<file path="config.mk">
export PLATFORM = ihp-sg13g2
export DESIGN_NAME = eq_gain_ctrl_flat
export DESIGN_NICKNAME = d
export VERILOG_FILES = /design/src/rtl/eq_pkg.sv /design/src/rtl/eq_gain_ctrl_if.sv /design/src/rtl/eq_gain_lane.sv /design/src/rtl/eq_gain_ctrl.sv /design/src/flat_wrapper.sv
export SDC_FILE = /design/constraint.sdc
export NUM_CORES = 1
export LEC_CHECK = 0
export BUFFER_PORTS_ARGS = -buffer_cell sg13g2_buf_2
export CORE_AREA = 18 18 207 247
export CTS_CLUSTER_DIAMETER = 200
export CTS_CLUSTER_SIZE = 6
export DETAILED_ROUTE_END_ITERATION = 8
export DIE_AREA = 0 0 225 265
export HOLD_SLACK_MARGIN = 0.06
export PLACE_DENSITY = 0.89
export SKIP_LAST_GASP = 1
export SYNTH_ARGS = -nofsm -noshare
export SYNTH_HDL_FRONTEND = slang
export SYNTH_SLANG_ARGS = --single-unit
</file>
<file path="constraint.sdc">
create_clock -name clk -period 2.4 [get_ports clk]
set_input_delay 0.6 -clock clk [delete_from_list [all_inputs] [get_ports clk]]
set_output_delay 0.6 -clock clk [all_outputs]
set_load 0.05 [all_outputs]
</file>
<file path="src/rtl/eq_pkg.sv">
// Shared types and constants for the equalizer gain controller and its lanes.
package eq_pkg;

    localparam int NUM_BANDS  = 8;
    localparam int GAIN_W     = 8;
    localparam int GAIN_UNITY = 1;

    // One spare bit beyond what NUM_BANDS needs, so out-of-range indices
    // (8..15) reach the controller and can be flagged instead of aliasing.
    localparam int BAND_W     = $clog2(NUM_BANDS) + 1;

    typedef logic signed [GAIN_W-1:0] gain_t;
    typedef logic [BAND_W-1:0]        band_idx_t;
    typedef gain_t [NUM_BANDS-1:0]    gain_vec_t;

    localparam band_idx_t BAND_LIMIT = band_idx_t'(NUM_BANDS);

    typedef enum logic {
        ST_IDLE,
        ST_COMMIT
    } wr_state_t;

    // Move one LSB toward the target; never overshoots, so no saturation needed.
    function automatic gain_t step_toward(input gain_t cur, input gain_t tgt);
        gain_t res;
        res = cur;
        if (cur < tgt) begin
            res = cur + gain_t'(1);
        end else if (cur > tgt) begin
            res = cur - gain_t'(1);
        end
        return res;
    endfunction

endpackage

</file>
<file path="src/rtl/eq_gain_ctrl_if.sv">
// Gain write port: valid/ready handshake carrying band, gain and snap flag.
interface eq_gain_ctrl_if;
    import eq_pkg::*;

    logic      wr_valid;
    logic      wr_ready;
    band_idx_t wr_band;
    gain_t     wr_gain;
    logic      wr_snap;

    modport master (
        output wr_valid,
        output wr_band,
        output wr_gain,
        output wr_snap,
        input  wr_ready
    );

    modport slave (
        input  wr_valid,
        input  wr_band,
        input  wr_gain,
        input  wr_snap,
        output wr_ready
    );

endinterface

</file>
<file path="src/rtl/eq_gain_lane.sv">
// One equalizer band: target and applied gain, +/-1 ramp step, snap load,
// plus registered "still ramping" and "applied gain just changed" flags.
module eq_gain_lane
    import eq_pkg::*;
#(
    parameter gain_t GAIN_RESET = gain_t'(GAIN_UNITY)
) (
    input  logic  clk,
    input  logic  rst_n,
    input  logic  step,
    input  logic  wr_en,
    input  logic  snap,
    input  gain_t wr_gain,
    output gain_t cur,
    output logic  ramping,
    output logic  changed
);

    gain_t tgt;
    gain_t tgt_next;
    gain_t cur_next;

    // Next-state: a commit retargets; a snap overrides any coincident step,
    // and a step always chases the target as it was before this cycle's commit.
    always_comb begin
        tgt_next = tgt;
        cur_next = cur;
        if (wr_en) begin
            tgt_next = wr_gain;
        end
        if (wr_en && snap) begin
            cur_next = wr_gain;
        end else if (step) begin
            cur_next = step_toward(cur, tgt);
        end
    end

    // Gain registers and the flags derived from their next values.
    always_ff @(posedge clk) begin
        if (!rst_n) begin
            tgt     <= GAIN_RESET;
            cur     <= GAIN_RESET;
            ramping <= 1'b0;
            changed <= 1'b0;
        end else begin
            tgt     <= tgt_next;
            cur     <= cur_next;
            ramping <= (cur_next != tgt_next);
            changed <= (cur_next != cur);
        end
    end

endmodule

</file>
<file path="src/rtl/eq_gain_ctrl.sv">
// Gain configuration and ramp controller for the 8-band equalizer.
// Writes land in a one-entry buffer and commit on the following cycle;
// applied gains step toward their targets only on ramp-step sample ticks.
module eq_gain_ctrl
    import eq_pkg::*;
#(
    parameter int    RAMP_DIV   = 1,
    parameter gain_t GAIN_RESET = gain_t'(GAIN_UNITY)
) (
    input  logic          clk,
    input  logic          rst_n,
    input  logic          sample_tick,
    eq_gain_ctrl_if.slave wr,
    output gain_vec_t     g,
    output logic          g_update,
    output logic          busy,
    output logic          wr_err
);

    localparam logic [7:0] DIV_LAST = 8'(RAMP_DIV - 1);

    wr_state_t  state;
    logic       ready_q;
    band_idx_t  pend_band;
    gain_t      pend_gain;
    logic       pend_snap;

    logic [7:0] div;
    logic       step;
    logic       commit;
    logic       commit_ok;

    logic [NUM_BANDS-1:0] lane_ramping;
    logic [NUM_BANDS-1:0] lane_changed;

    assign wr.wr_ready = ready_q;
    assign commit      = (state == ST_COMMIT);
    assign commit_ok   = commit && (pend_band < BAND_LIMIT);
    assign step        = sample_tick && (div == DIV_LAST);

    // Write FSM: accept into the buffer in IDLE, apply it in COMMIT; ready is
    // held low through reset and raised on the first clock after release.
    always_ff @(posedge clk) begin
        if (!rst_n) begin
            state     <= ST_IDLE;
            ready_q   <= 1'b0;
            pend_band <= '0;
            pend_gain <= '0;
            pend_snap <= 1'b0;
            wr_err    <= 1'b0;
        end else begin
            case (state)
                ST_IDLE: begin
                    wr_err <= 1'b0;
                    if (ready_q && wr.wr_valid) begin
                        pend_band <= wr.wr_band;
                        pend_gain <= wr.wr_gain;
                        pend_snap <= wr.wr_snap;
                        wr_err    <= (wr.wr_band >= BAND_LIMIT);
                        ready_q   <= 1'b0;
                        state     <= ST_COMMIT;
                    end else begin
                        ready_q <= 1'b1;
                    end
                end
                ST_COMMIT: begin
                    wr_err  <= 1'b0;
                    ready_q <= 1'b1;
                    state   <= ST_IDLE;
                end
                default: begin
                    wr_err  <= 1'b0;
                    ready_q <= 1'b0;
                    state   <= ST_IDLE;
                end
            endcase
        end
    end

    // Ramp divider: counts sample ticks and wraps on the tick that steps.
    always_ff @(posedge clk) begin
        if (!rst_n) begin
            div <= '0;
        end else if (sample_tick) begin
            div <= step ? 8'd0 : div + 8'd1;
        end
    end

    for (genvar b = 0; b < NUM_BANDS; b++) begin : g_lane
        eq_gain_lane #(
            .GAIN_RESET (GAIN_RESET)
        ) u_lane (
            .clk     (clk),
            .rst_n   (rst_n),
            .step    (step),
            .wr_en   (commit_ok && (pend_band == band_idx_t'(b))),
            .snap    (pend_snap),
            .wr_gain (pend_gain),
            .cur     (g[b]),
            .ramping (lane_ramping[b]),
            .changed (lane_changed[b])
        );
    end

    assign busy     = commit || (|lane_ramping);
    assign g_update = |lane_changed;

endmodule

</file>
<file path="src/flat_wrapper.sv">
// flat-port wrapper written by rule: the top's interface ports become plain ports
module eq_gain_ctrl_flat import eq_pkg::*;
#(
    parameter int    RAMP_DIV   = 1,
    parameter gain_t GAIN_RESET = gain_t'(GAIN_UNITY)
)
  (clk, rst_n, sample_tick, g, g_update, busy, wr_err, wr_wr_valid, wr_wr_band, wr_wr_gain, wr_wr_snap, wr_wr_ready);
  eq_gain_ctrl_if wr_i ();
  input  logic clk;
  input  logic rst_n;
  input  logic sample_tick;
  output gain_vec_t g;
  output logic g_update;
  output logic busy;
  output logic wr_err;
  input wire logic [$bits(wr_i.wr_valid)-1:0] wr_wr_valid;
  input wire logic [$bits(wr_i.wr_band)-1:0] wr_wr_band;
  input wire logic [$bits(wr_i.wr_gain)-1:0] wr_wr_gain;
  input wire logic [$bits(wr_i.wr_snap)-1:0] wr_wr_snap;
  output wire logic [$bits(wr_i.wr_ready)-1:0] wr_wr_ready;
  assign wr_i.wr_valid = wr_wr_valid;
  assign wr_i.wr_band = wr_wr_band;
  assign wr_i.wr_gain = wr_wr_gain;
  assign wr_i.wr_snap = wr_wr_snap;
  assign wr_wr_ready = wr_i.wr_ready;
  eq_gain_ctrl #(.RAMP_DIV(RAMP_DIV), .GAIN_RESET(GAIN_RESET)) u_core (.clk(clk), .rst_n(rst_n), .sample_tick(sample_tick), .wr(wr_i), .g(g), .g_update(g_update), .busy(busy), .wr_err(wr_err));
endmodule
</file>
==> results of run 1 <==
==> logic make-up (layout without fill, tap and decap cells) <==
family	Yosys count	in the layout	share of synthesized area
compound gates	351	351	0.133
xor+xnor	237	237	0.130
buf+inv	326	420	0.104
flops	168	168	0.310
mux	35	35	0.0240
other cells	1	168	0.000274
simple gates	879	879	0.299
==> critical path, stage by stage (launching register included) <==
cell	delay (ns)
dfrbpq_1	0.21
xnor2_1	0.14
nand4_1	0.22
nor3_2	0.22
o21ai_1	0.11
a221oi_1	0.34
o21ai_1	0.18
xor2_1	0.17
mux2_1	0.21
a221oi_1	0.10
and4_1	0.20
a21oi_2	0.05
==> final cells by class <==
cell class | count | area, um2 | area share
clock inverter | 8 | 43.5 | 0.00149
tie | 168 | 1220 | 0.0417
multi-input combinational | 1502 | 15500 | 0.531
clock buffer | 49 | 1500 | 0.0514
sequential | 168 | 8230 | 0.281
inverter | 67 | 367 | 0.0125
timing repair buffer | 296 | 2370 | 0.0811
==> power breakdown <==
part | switching (uW) | internal (uW) | total [uW]
Combinational | 1100 | 704 | 1800
Sequential | 100 | 3930 | 4030
Clock | 987 | 1990 | 2980
==> per-stage QoR <==
| step | instance area (um2) | worst slack, ns | TNS [ns] | instances |
|---|---|---|---|---|
| after detailed placement | 27700 | -0.138 | -0.516 | 2201 |
| after floorplan | 27700 | 0.244 | 0 | 2164 |
| after CTS | 29300 | 0.191 | 0 | 2258 |
| after global routing | 29300 | 0.0133 | 0 | 2258 |
| after global placement | 27700 | -0.0318 | -0.0425 | 2201 |
| final | 29300 | 0.129 | 0 | 2258 |
==> flip-flops by register name (all words and copies together), names as in the netlist <==
register                      count
u_core.g_lane.u_lane.cur         64
u_core.g_lane.u_lane.tgt         64
u_core.div                        8
u_core.g_lane.u_lane.changed      8
u_core.g_lane.u_lane.ramping      8
u_core.pend_gain                  8
u_core.pend_band                  4
u_core.commit                     1
u_core.pend_snap                  1
u_core.wr.wr_ready                1
u_core.wr_err                     1
==> layer usage <==
layer / wire, um / up-vias / track usage
Metal1: - / 7134 / -
Metal2: 30300 / 6944 / 0.365
Metal3: 24600 / 1076 / 0.187
Metal4: 7580 / 12 / 0.0250
Metal5: 57 / - / 0
==> worst paths after layout <==
check                                                          startpoint                                         end  slack [ns]  cells past startpoint
worst max-delay path            u_core.g_lane[6].u_lane.tgt[3]$_SDFF_PN0_  u_core.g_lane[6].u_lane.ramping$_SDFF_PN0_        0.13                     11
worst min-delay path                           u_core.div[3]$_SDFFE_PN0P_                  u_core.div[3]$_SDFFE_PN0P_        0.33                      2
worst max register to register  u_core.g_lane[6].u_lane.tgt[3]$_SDFF_PN0_  u_core.g_lane[6].u_lane.ramping$_SDFF_PN0_        0.13                     11
worst min register to register                 u_core.div[3]$_SDFFE_PN0P_                  u_core.div[3]$_SDFFE_PN0P_        0.33                      2
==> cells in the final DEF, fill, tap and decap left out, types with 77 or more instances in the layout <==
cell	count
a21oi_1	140
buf_1	195
buf_2	95
dfrbpq_1	168
nand2_1	212
nand2b_1	77
nor2_1	141
o21ai_1	119
tiehi	168
xnor2_1	161
==> impl_metrics.py, run 1 <==
metrics = {
    "outcome": {
        "status": "finished with violations",
        "violations": "max-fanout violations",
    },
    "logic_synthesis": {
        "syn_area_mm2": 0.0265,
        "avgSynthCellArea_um2": 13.3,
        "netlist_instances": 1997,
        "synth_top_area_cell": "dfrbpq_1",
        "yosysMostFrequentCell": "nand2_1",
        "synthFlopType": "dfrbpq_1",
        "netlist_top_cells_count": "212 x nand2_1, 169 x buf_1, 168 x dfrbpq_1, 161 x xnor2_1, 141 x nor2_1",
        "ys_seq_elements": 168,
        "yosysUniqueCellTypes": 41,
        "ys_seq_area_frac": 0.310,
        "synthTopCellsByArea": "dfrbpq_1 31%, xnor2_1 8.8%, nand2_1 5.8%",
        "netlist.area_leader.share": 0.310,
        "ys_warn_count": 1,
    },
    "sta": {
        "slew_viol_final": 0,
        "fin_crit_sh": 0.946,
        "finalClockSkew_ns": 0.0139,
        "relSlewSlack": 0.797,
        "rsz0062_at_grt": "false",
        "fmax_ghz": 0.440,
        "fanout_violations": 1,
        "hold_slack_ns": 0.327,
        "setup_viol": 0,
        "hold_viol": 0,
        "fin_crit_ns": 2.27,
        "max_slew.worst_pin.slew_ns": 0.508,
    },
    "clocking": {
        "cts.repair.resized": 0,
        "cts_setup_buffers": 0,
        "clock_latency_ns": 0.38,
        "cts-htree-levels": 5,
        "clock_path_buffers": 3,
        "ctsHoldBuffers": 0,
        "cts.sink_count": 168,
        "cts_tree": "built",
        "root_buffer": "buf_8",
        "path_clk_slew_ns": 0.03,
        "cts_buffers": 49,
    },
    "grt": {
        "grt_pass1_vias": 14100,
        "grt_pass1_wl_um": 96600,
        "grt_overflow": 0,
        "antenna_found_initial": 0,
        "grt_max_degree": 17,
        "grt_usage": 0.138,
    },
    "die": {
        "rows": 60,
        "die_h_um": 265,
        "die_w_um": 225,
        "coreArea_mm2": 0.0428,
        "n_tap_cell": 0,
        "initial_core_util": 0.620,
        "num_io_pins": 85,
        "die_area_mm2": 0.0596,
    },
    "detailed_routing": {
        "drtPass1Iterations": 5,
        "postRouteAntennaNets": 0,
        "wl_per_cell_um": 27.7,
        "via_count": 15200,
        "viasPerCell": 6.72,
        "drtIter0Drc": 1533,
        "drc": 0,
        "wl_um": 62500,
    },
    "setup_path": {
        "crit_type": "reg2reg",
        "arrival_ns": 2.53,
        "path_max_fanout": 5,
        "end_kind": "flip-flop",
        "start_kind": "flip-flop",
        "crit_required_ns": 2.66,
    },
    "placement": {
        "place_hpwl_um": 48000,
        "gp_congestion": 0.521,
        "port_buffers": 84,
    },
    "cells_and_area": {
        "final_core_util": 0.684,
        "num_antenna_cells": 0,
        "drive_gt1_frac": 0.0766,
        "syn_to_final_growth_pct": 10.4,
        "n_fill_cell": 2058,
        "num-nets-final": 2269,
    },
    "pwr": {
        "p_total_uw": 8810,
        "peakVddDrop_mv": 7.81,
        "p_per_area_mw_per_mm2": 301,
        "p_leak_uw": 1.02,
    },
    "run": {
        "max_cap_viol_count": 0,
    },
    "worst_hold_path": {
        "min_path_type": "reg2reg",
    },
}
(Power assumes the default switching activity.)
==> run 2, diff against run 1 <==
--- a/config.mk
+++ b/config.mk
@@ -5,14 +5,14 @@
 export SDC_FILE = /design/constraint.sdc
 export NUM_CORES = 1
 export LEC_CHECK = 0
-export BUFFER_PORTS_ARGS = -buffer_cell sg13g2_buf_2
-export CORE_AREA = 18 18 207 247
+export CORE_AREA = 18 18 220 263
 export CTS_CLUSTER_DIAMETER = 200
 export CTS_CLUSTER_SIZE = 6
 export DETAILED_ROUTE_END_ITERATION = 8
-export DIE_AREA = 0 0 225 265
+export DIE_AREA = 0 0 238 281
+export DONT_BUFFER_PORTS = 1
 export HOLD_SLACK_MARGIN = 0.06
-export PLACE_DENSITY = 0.89
+export PLACE_DENSITY = 0.81
 export SKIP_LAST_GASP = 1
 export SYNTH_ARGS = -nofsm -noshare
 export SYNTH_HDL_FRONTEND = slang
==> constraint.sdc (replaced) <==
create_clock -name clk -period 1.9 [get_ports clk]
set_input_delay 0.475 -clock clk [delete_from_list [all_inputs] [get_ports clk]]
set_output_delay 0.475 -clock clk [all_outputs]
set_load 0.05 [all_outputs]
==> impl_metrics.py, run 2 (synthesized netlist as in run 1, its figures left out) <==
metrics = {
    "setup_path": {
        "end_kind": "flip-flop",
        "slowest_delay_ns": 0.22,
        "start_kind": "flip-flop",
        "cp_cell_sequence": "nor4_2 -> buf_2 -> nand4_1 -> buf_8 -> buf_16 -> buf_16 -> nor3_2 -> nand3_1 -> nand2_2 -> xnor2_1 -> xnor2_1 -> a221oi_1 -> and4_1 -> a21oi_2",
        "crit_type": "reg2reg",
        "worst_path_max_delay_cell": "and4_1",
        "crit_required_ns": 2.16,
        "arrival_ns": 2.39,
        "path_max_fanout": 6,
    },
    "sta": {
        "fin_crit_sh": 1.12,
        "relSlewSlack": 0.802,
        "fin_crit_ns": 2.13,
        "hold_viol": 0,
        "slew_viol_final": 0,
        "fanout_violations": 1,
        "setup_viol": 15,
        "hold_slack_ns": 0.175,
        "finalClockSkew_ns": 0.0119,
        "fmax_ghz": 0.469,
        "setup-tns-final_ns": -1.59,
        "max_slew.worst_pin.slew_ns": 0.497,
        "worst_slack_ns": -0.232,
        "rsz0062_at_grt": "true",
    },
    "detailed_routing": {
        "viasPerCell": 6.54,
        "postRouteAntennaNets": 0,
        "drtPass1Iterations": 6,
        "drc": 0,
        "via_count": 16200,
        "wl_um": 68300,
        "wl_per_cell_um": 27.6,
        "drtIter0Drc": 1513,
    },
    "grt": {
        "antenna_found_initial": 0,
        "grt_pass1_vias": 14700,
        "grt_pass1_wl_um": 103000,
        "grt_usage": 0.129,
        "grt_max_degree": 52,
        "grt_overflow": 0,
    },
    "die": {
        "die_h_um": 281,
        "initial_core_util": 0.544,
        "die_area_mm2": 0.0669,
        "die_w_um": 238,
        "rows": 64,
        "num_io_pins": 85,
        "coreArea_mm2": 0.0488,
        "n_tap_cell": 0,
    },
    "cells_and_area": {
        "syn_to_final_growth_pct": 19.4,
        "num-nets-final": 2482,
        "biggestRegsByFlops": "u_core.g_lane.u_lane.cur x64, u_core.g_lane.u_lane.tgt x64",
        "layout_common_cells": "440 x buf_1, 203 x nand2_1, 168 x tiehi",
        "final_common_cell": "buf_1",
        "final_cell_area_mm2": 0.0316,
        "num_antenna_cells": 0,
        "drive_gt1_frac": 0.108,
    },
    "clocking": {
        "path_clk_slew_ns": 0.03,
        "root_buffer": "buf_8",
        "cts.sink_count": 168,
        "cts-htree-levels": 5,
        "clock_latency_ns": 0.38,
        "cts_buffers": 49,
        "cts_tree": "built",
        "clock_path_buffers": 3,
    },
    "placement": {
        "port_buffers": 0,
        "post_dp_cell_area_mm2": 0.0288,
        "gp_congestion": 0.506,
        "place_hpwl_um": 51200,
    },
    "run": {
        "max_cap_viol_count": 0,
    },
    "outcome": {
        "status": "finished with violations",
        "violations": "max-fanout violations, negative setup slack",
    },
    "pwr": {
        "p_per_area_mw_per_mm2": 364,
        "p_leak_uw": 1.27,
        "peakVddDrop_mv": 11.9,
        "p_total_uw": 11500,
    },
    "worst_hold_path": {
        "min_path_type": "in2reg",
    },
}
==> run 2: metrics by stage <==
step / utilization / cells / setup slack (ns)
finish: 0.649 / 2477 / -0.232
global route: 0.649 / 2477 / -0.381
CTS: 0.634 / 2454 / -0.174
detailed placement: 0.590 / 2351 / -0.355
global placement: 0.590 / 2351 / -0.274
floorplan: - / 2164 / -0.100
==> run 2: worst paths after layout <==
path	slack [ns]	endpoint	start	cells after the start
worst max-delay path	-0.23	u_core.g_lane[1].u_lane.ramping$_SDFF_PN0_	u_core.div[7]$_SDFFE_PN0P_	14
worst min register to register	0.32	u_core.div[3]$_SDFFE_PN0P_	u_core.div[3]$_SDFFE_PN0P_	2
worst max register to register	-0.23	u_core.g_lane[1].u_lane.ramping$_SDFF_PN0_	u_core.div[7]$_SDFFE_PN0P_	14
worst min-delay path	0.17	u_core.g_lane[6].u_lane.cur[0]$_SDFF_PN1_	rst_n	1
==> run 2: final cells by class <==
type / instances / area [um2]
multi-input combinational: 1502 / 16000
tie: 168 / 1220
fill: 2420 / 17100
clock inverter: 8 / 43.5
clock buffer: 55 / 1550
timing repair buffer: 509 / 4190
sequential: 168 / 8300
inverter: 67 / 370
==> run 2: worst max-delay path: cells and delay by family, from the launching register on <==
| family | cells | cell delay (ns) |
|---|---|---|
| AND/OR/NAND/NOR | 6 | 0.88 |
| AO/OA/AOI/OAI | 2 | 0.27 |
| buffers and inverters | 4 | 0.42 |
| XOR/XNOR | 2 | 0.26 |
| flip-flops | 1 | 0.18 |
==> run 2: what timing repair did <==
| item | in CTS | in global routing |
|---|---|---|
| setup buffers | 40 | 58 |
| resized for setup | 43 | 102 |
| pin swaps | 51 | 80 |
| hold buffers | 0 | 0 |
| endpoints found under the setup margin | 13 | 43 |
==> run 2: metal layers <==
metal | global-route usage | routed length [um] | part of all wire | vias up
Metal4 | 0.0196 | 9570 | 0.14 | 38
Metal2 | 0.345 | 32900 | 0.48 | 7280
Metal5 | 0 | 194 | 0.0028 | -
Metal1 | - | - | - | 7575
Metal3 | 0.173 | 25700 | 0.38 | 1295
==> run 2: report_power, final <==
group	total, uW	switching [uW]	internal (uW)
Combinational	2630	1570	1060
Clock	3810	1260	2550
Sequential	5090	119	4970
Total	11500	2950	8570
==> run 3, diff against run 2 <==
--- a/config.mk
+++ b/config.mk
@@ -5,14 +5,14 @@
 export SDC_FILE = /design/constraint.sdc
 export NUM_CORES = 1
 export LEC_CHECK = 0
-export CORE_AREA = 18 18 220 263
+export CORE_AREA = 18 18 241 288
 export CTS_CLUSTER_DIAMETER = 200
 export CTS_CLUSTER_SIZE = 6
 export DETAILED_ROUTE_END_ITERATION = 8
-export DIE_AREA = 0 0 238 281
+export DIE_AREA = 0 0 259 306
 export DONT_BUFFER_PORTS = 1
 export HOLD_SLACK_MARGIN = 0.06
-export PLACE_DENSITY = 0.81
+export PLACE_DENSITY = 0.69
 export SKIP_LAST_GASP = 1
 export SYNTH_ARGS = -nofsm -noshare
 export SYNTH_HDL_FRONTEND = slang
==> impl_metrics.py, run 3 (synthesized netlist as in run 1, its figures left out) <==
metrics = {
    "pwr": {
        "p_per_area_mw_per_mm2": 362,
        "peakVddDrop_mv": 7.80,
        "p_total_uw": 11500,
        "p_leak_uw": 1.91,
    },
    "outcome": {
        "violations": "max-fanout violations, negative setup slack",
        "status": "finished with violations",
    },
    "die": {
        "num_io_pins": 85,
        "initial_core_util": 0.444,
        "n_tap_cell": 0,
        "coreArea_mm2": 0.0598,
        "die_area_mm2": 0.0793,
        "die_h_um": 306,
        "die_w_um": 259,
        "rows": 71,
    },
    "worst_hold_path": {
        "min_path_type": "in2reg",
        "worstHoldPathCells": 1,
    },
    "setup_path": {
        "cp_num_cells": 16,
        "crit_type": "reg2reg",
        "ff2ff_path_depth": 16,
        "path_max_fanout": 8,
        "crit_required_ns": 2.15,
        "arrival_ns": 2.32,
        "critPathBufInv": 5,
        "end_kind": "flip-flop",
        "start_kind": "flip-flop",
        "worst_path_max_delay_cell": "and4_1",
        "slowest_delay_ns": 0.20,
        "cp_top_family": "simple AND/OR/NAND/NOR gates",
        "cp_cell_sequence": "nor4_2 -> and4_1 -> buf_2 -> buf_8 -> buf_16 -> nand3_1 -> nor2_2 -> buf_1 -> nand2_1 -> mux2_2 -> buf_2 -> nand3b_1 -> nand4_1 -> nor4_2 -> a21o_1 -> a21oi_1",
    },
    "sta": {
        "worst_slack_ns": -0.173,
        "fmax_ghz": 0.482,
        "fin_crit_ns": 2.07,
        "slew_viol_final": 0,
        "fanout_violations": 1,
        "max_slew.worst_pin.slew_ns": 0.526,
        "setup_viol": 12,
        "rsz0062_at_grt": "true",
        "fin_crit_sh": 1.09,
        "hold_viol": 0,
        "finalClockSkew_ns": 0.0213,
        "relSlewSlack": 0.790,
    },
    "grt": {
        "grt_overflow": 0,
        "antenna_found_initial": 0,
        "grt_pass1_wl_um": 102000,
        "grt_max_degree": 52,
        "grt_pass1_vias": 14800,
        "grt_usage": 0.111,
    },
    "cells_and_area": {
        "n_fill_cell": 3472,
        "drive_gt1_frac": 0.101,
        "ff_latch_area_mm2": 0.00829,
        "final_common_cell": "buf_1",
        "layout_common_cells": "475 x buf_1, 208 x nand2_1, 168 x tiehi",
        "syn_to_final_growth_pct": 20.1,
        "final_core_util": 0.533,
        "num_antenna_cells": 0,
        "biggestRegsByFlops": "u_core.g_lane.u_lane.cur x64, u_core.g_lane.u_lane.tgt x64",
        "num-nets-final": 2519,
        "multi_input_area_mm2": 0.0159,
    },
    "detailed_routing": {
        "drtPass1Iterations": 6,
        "wl_per_cell_um": 27.0,
        "drc": 0,
        "wl_um": 67900,
        "via_count": 15700,
        "postRouteAntennaNets": 0,
        "drtIter0Drc": 1237,
        "viasPerCell": 6.27,
    },
    "placement": {
        "place_hpwl_um": 53400,
        "port_buffers": 0,
        "gp_congestion": 0.590,
    },
    "clocking": {
        "cts_buffers": 49,
        "clock_path_buffers": 3,
        "path_clk_slew_ns": 0.03,
        "cts.sink_count": 168,
        "root_buffer": "buf_8",
        "cts-htree-levels": 5,
        "cts_tree": "built",
        "clock_latency_ns": 0.39,
        "ctsHoldBuffers": 0,
    },
    "run": {
        "max_cap_viol_count": 0,
    },
}
## run 3: cell count changes in the layout (fill, tap and decap cells not counted), sizes merged
| cell | delta |
|---|---|
| buf | +36 |
## run 3: power by group
| part | internal [uW] | total (uW) | switching [uW] |
|---|---|---|---|
| Clock | 2540 | 3830 | 1280 |
| Combinational | 1100 | 2650 | 1550 |
| Sequential | 4970 | 5070 | 98.5 |
## run 3: what timing repair did
item	in CTS	in global routing
setup buffers	29	38
pin swaps	64	75
resized for setup	46	76
setup endpoints to repair	29	34
endpoints found under the hold margin	0	0
## run 3: area by class of cell
type | count | share of cell area
Clock inverter | 8 | 0.00137
Inverter | 67 | 0.0115
Sequential cell | 168 | 0.260
Tie cell | 168 | 0.0383
Timing Repair Buffer | 546 | 0.140
Multi-Input combinational cell | 1502 | 0.500
Clock buffer | 54 | 0.0484
## run 3: layer usage
metal   wire, um  GRT usage
Metal3     26200      0.154
Metal4      7060     0.0131
Metal2     34600      0.289
Metal5        26          0
## run 3: worst register-to-register path, stage delays in order (launching register included)
cell and delay, ns:
dfrbpq_2 0.19, nor4_2 0.19, and4_1 0.20, buf_2 0.10, buf_8 0.08, buf_16 0.07, nand3_1 0.13, nor2_2 0.15
buf_1 0.11, nand2_1 0.05, mux2_2 0.17, buf_2 0.10, nand3b_1 0.11, nand4_1 0.10, nor4_2 0.05, a21o_1 0.11
a21oi_1 0.07
## run 3: final timing paths
check	endpoint	from	slack, ns
min reg2reg	u_core.div[3]$_SDFFE_PN0P_	u_core.div[3]$_SDFFE_PN0P_	0.32
max reg2reg	u_core.g_lane[7].u_lane.ramping$_SDFF_PN0_	u_core.div[7]$_SDFFE_PN0P_	-0.17
max	u_core.g_lane[7].u_lane.ramping$_SDFF_PN0_	u_core.div[7]$_SDFFE_PN0P_	-0.17
min	u_core.g_lane[2].u_lane.cur[0]$_SDFF_PN1_	rst_n	0.16
## run 3: per-stage QoR
step                instances  setup TNS, ns  hold slack, ns  area, um2  setup slack [ns]
floorplan                2164         -0.216           0.293      27900            -0.100
global placement         2395          -2.49           0.311      29200            -0.233
detailed placement       2397          -9.64           0.321      29200            -0.415
CTS                      2487         -0.378           0.164      31200           -0.0913
global route             2513          -2.76           0.118      31900            -0.276
finish                   2513          -1.07           0.162      31900            -0.173
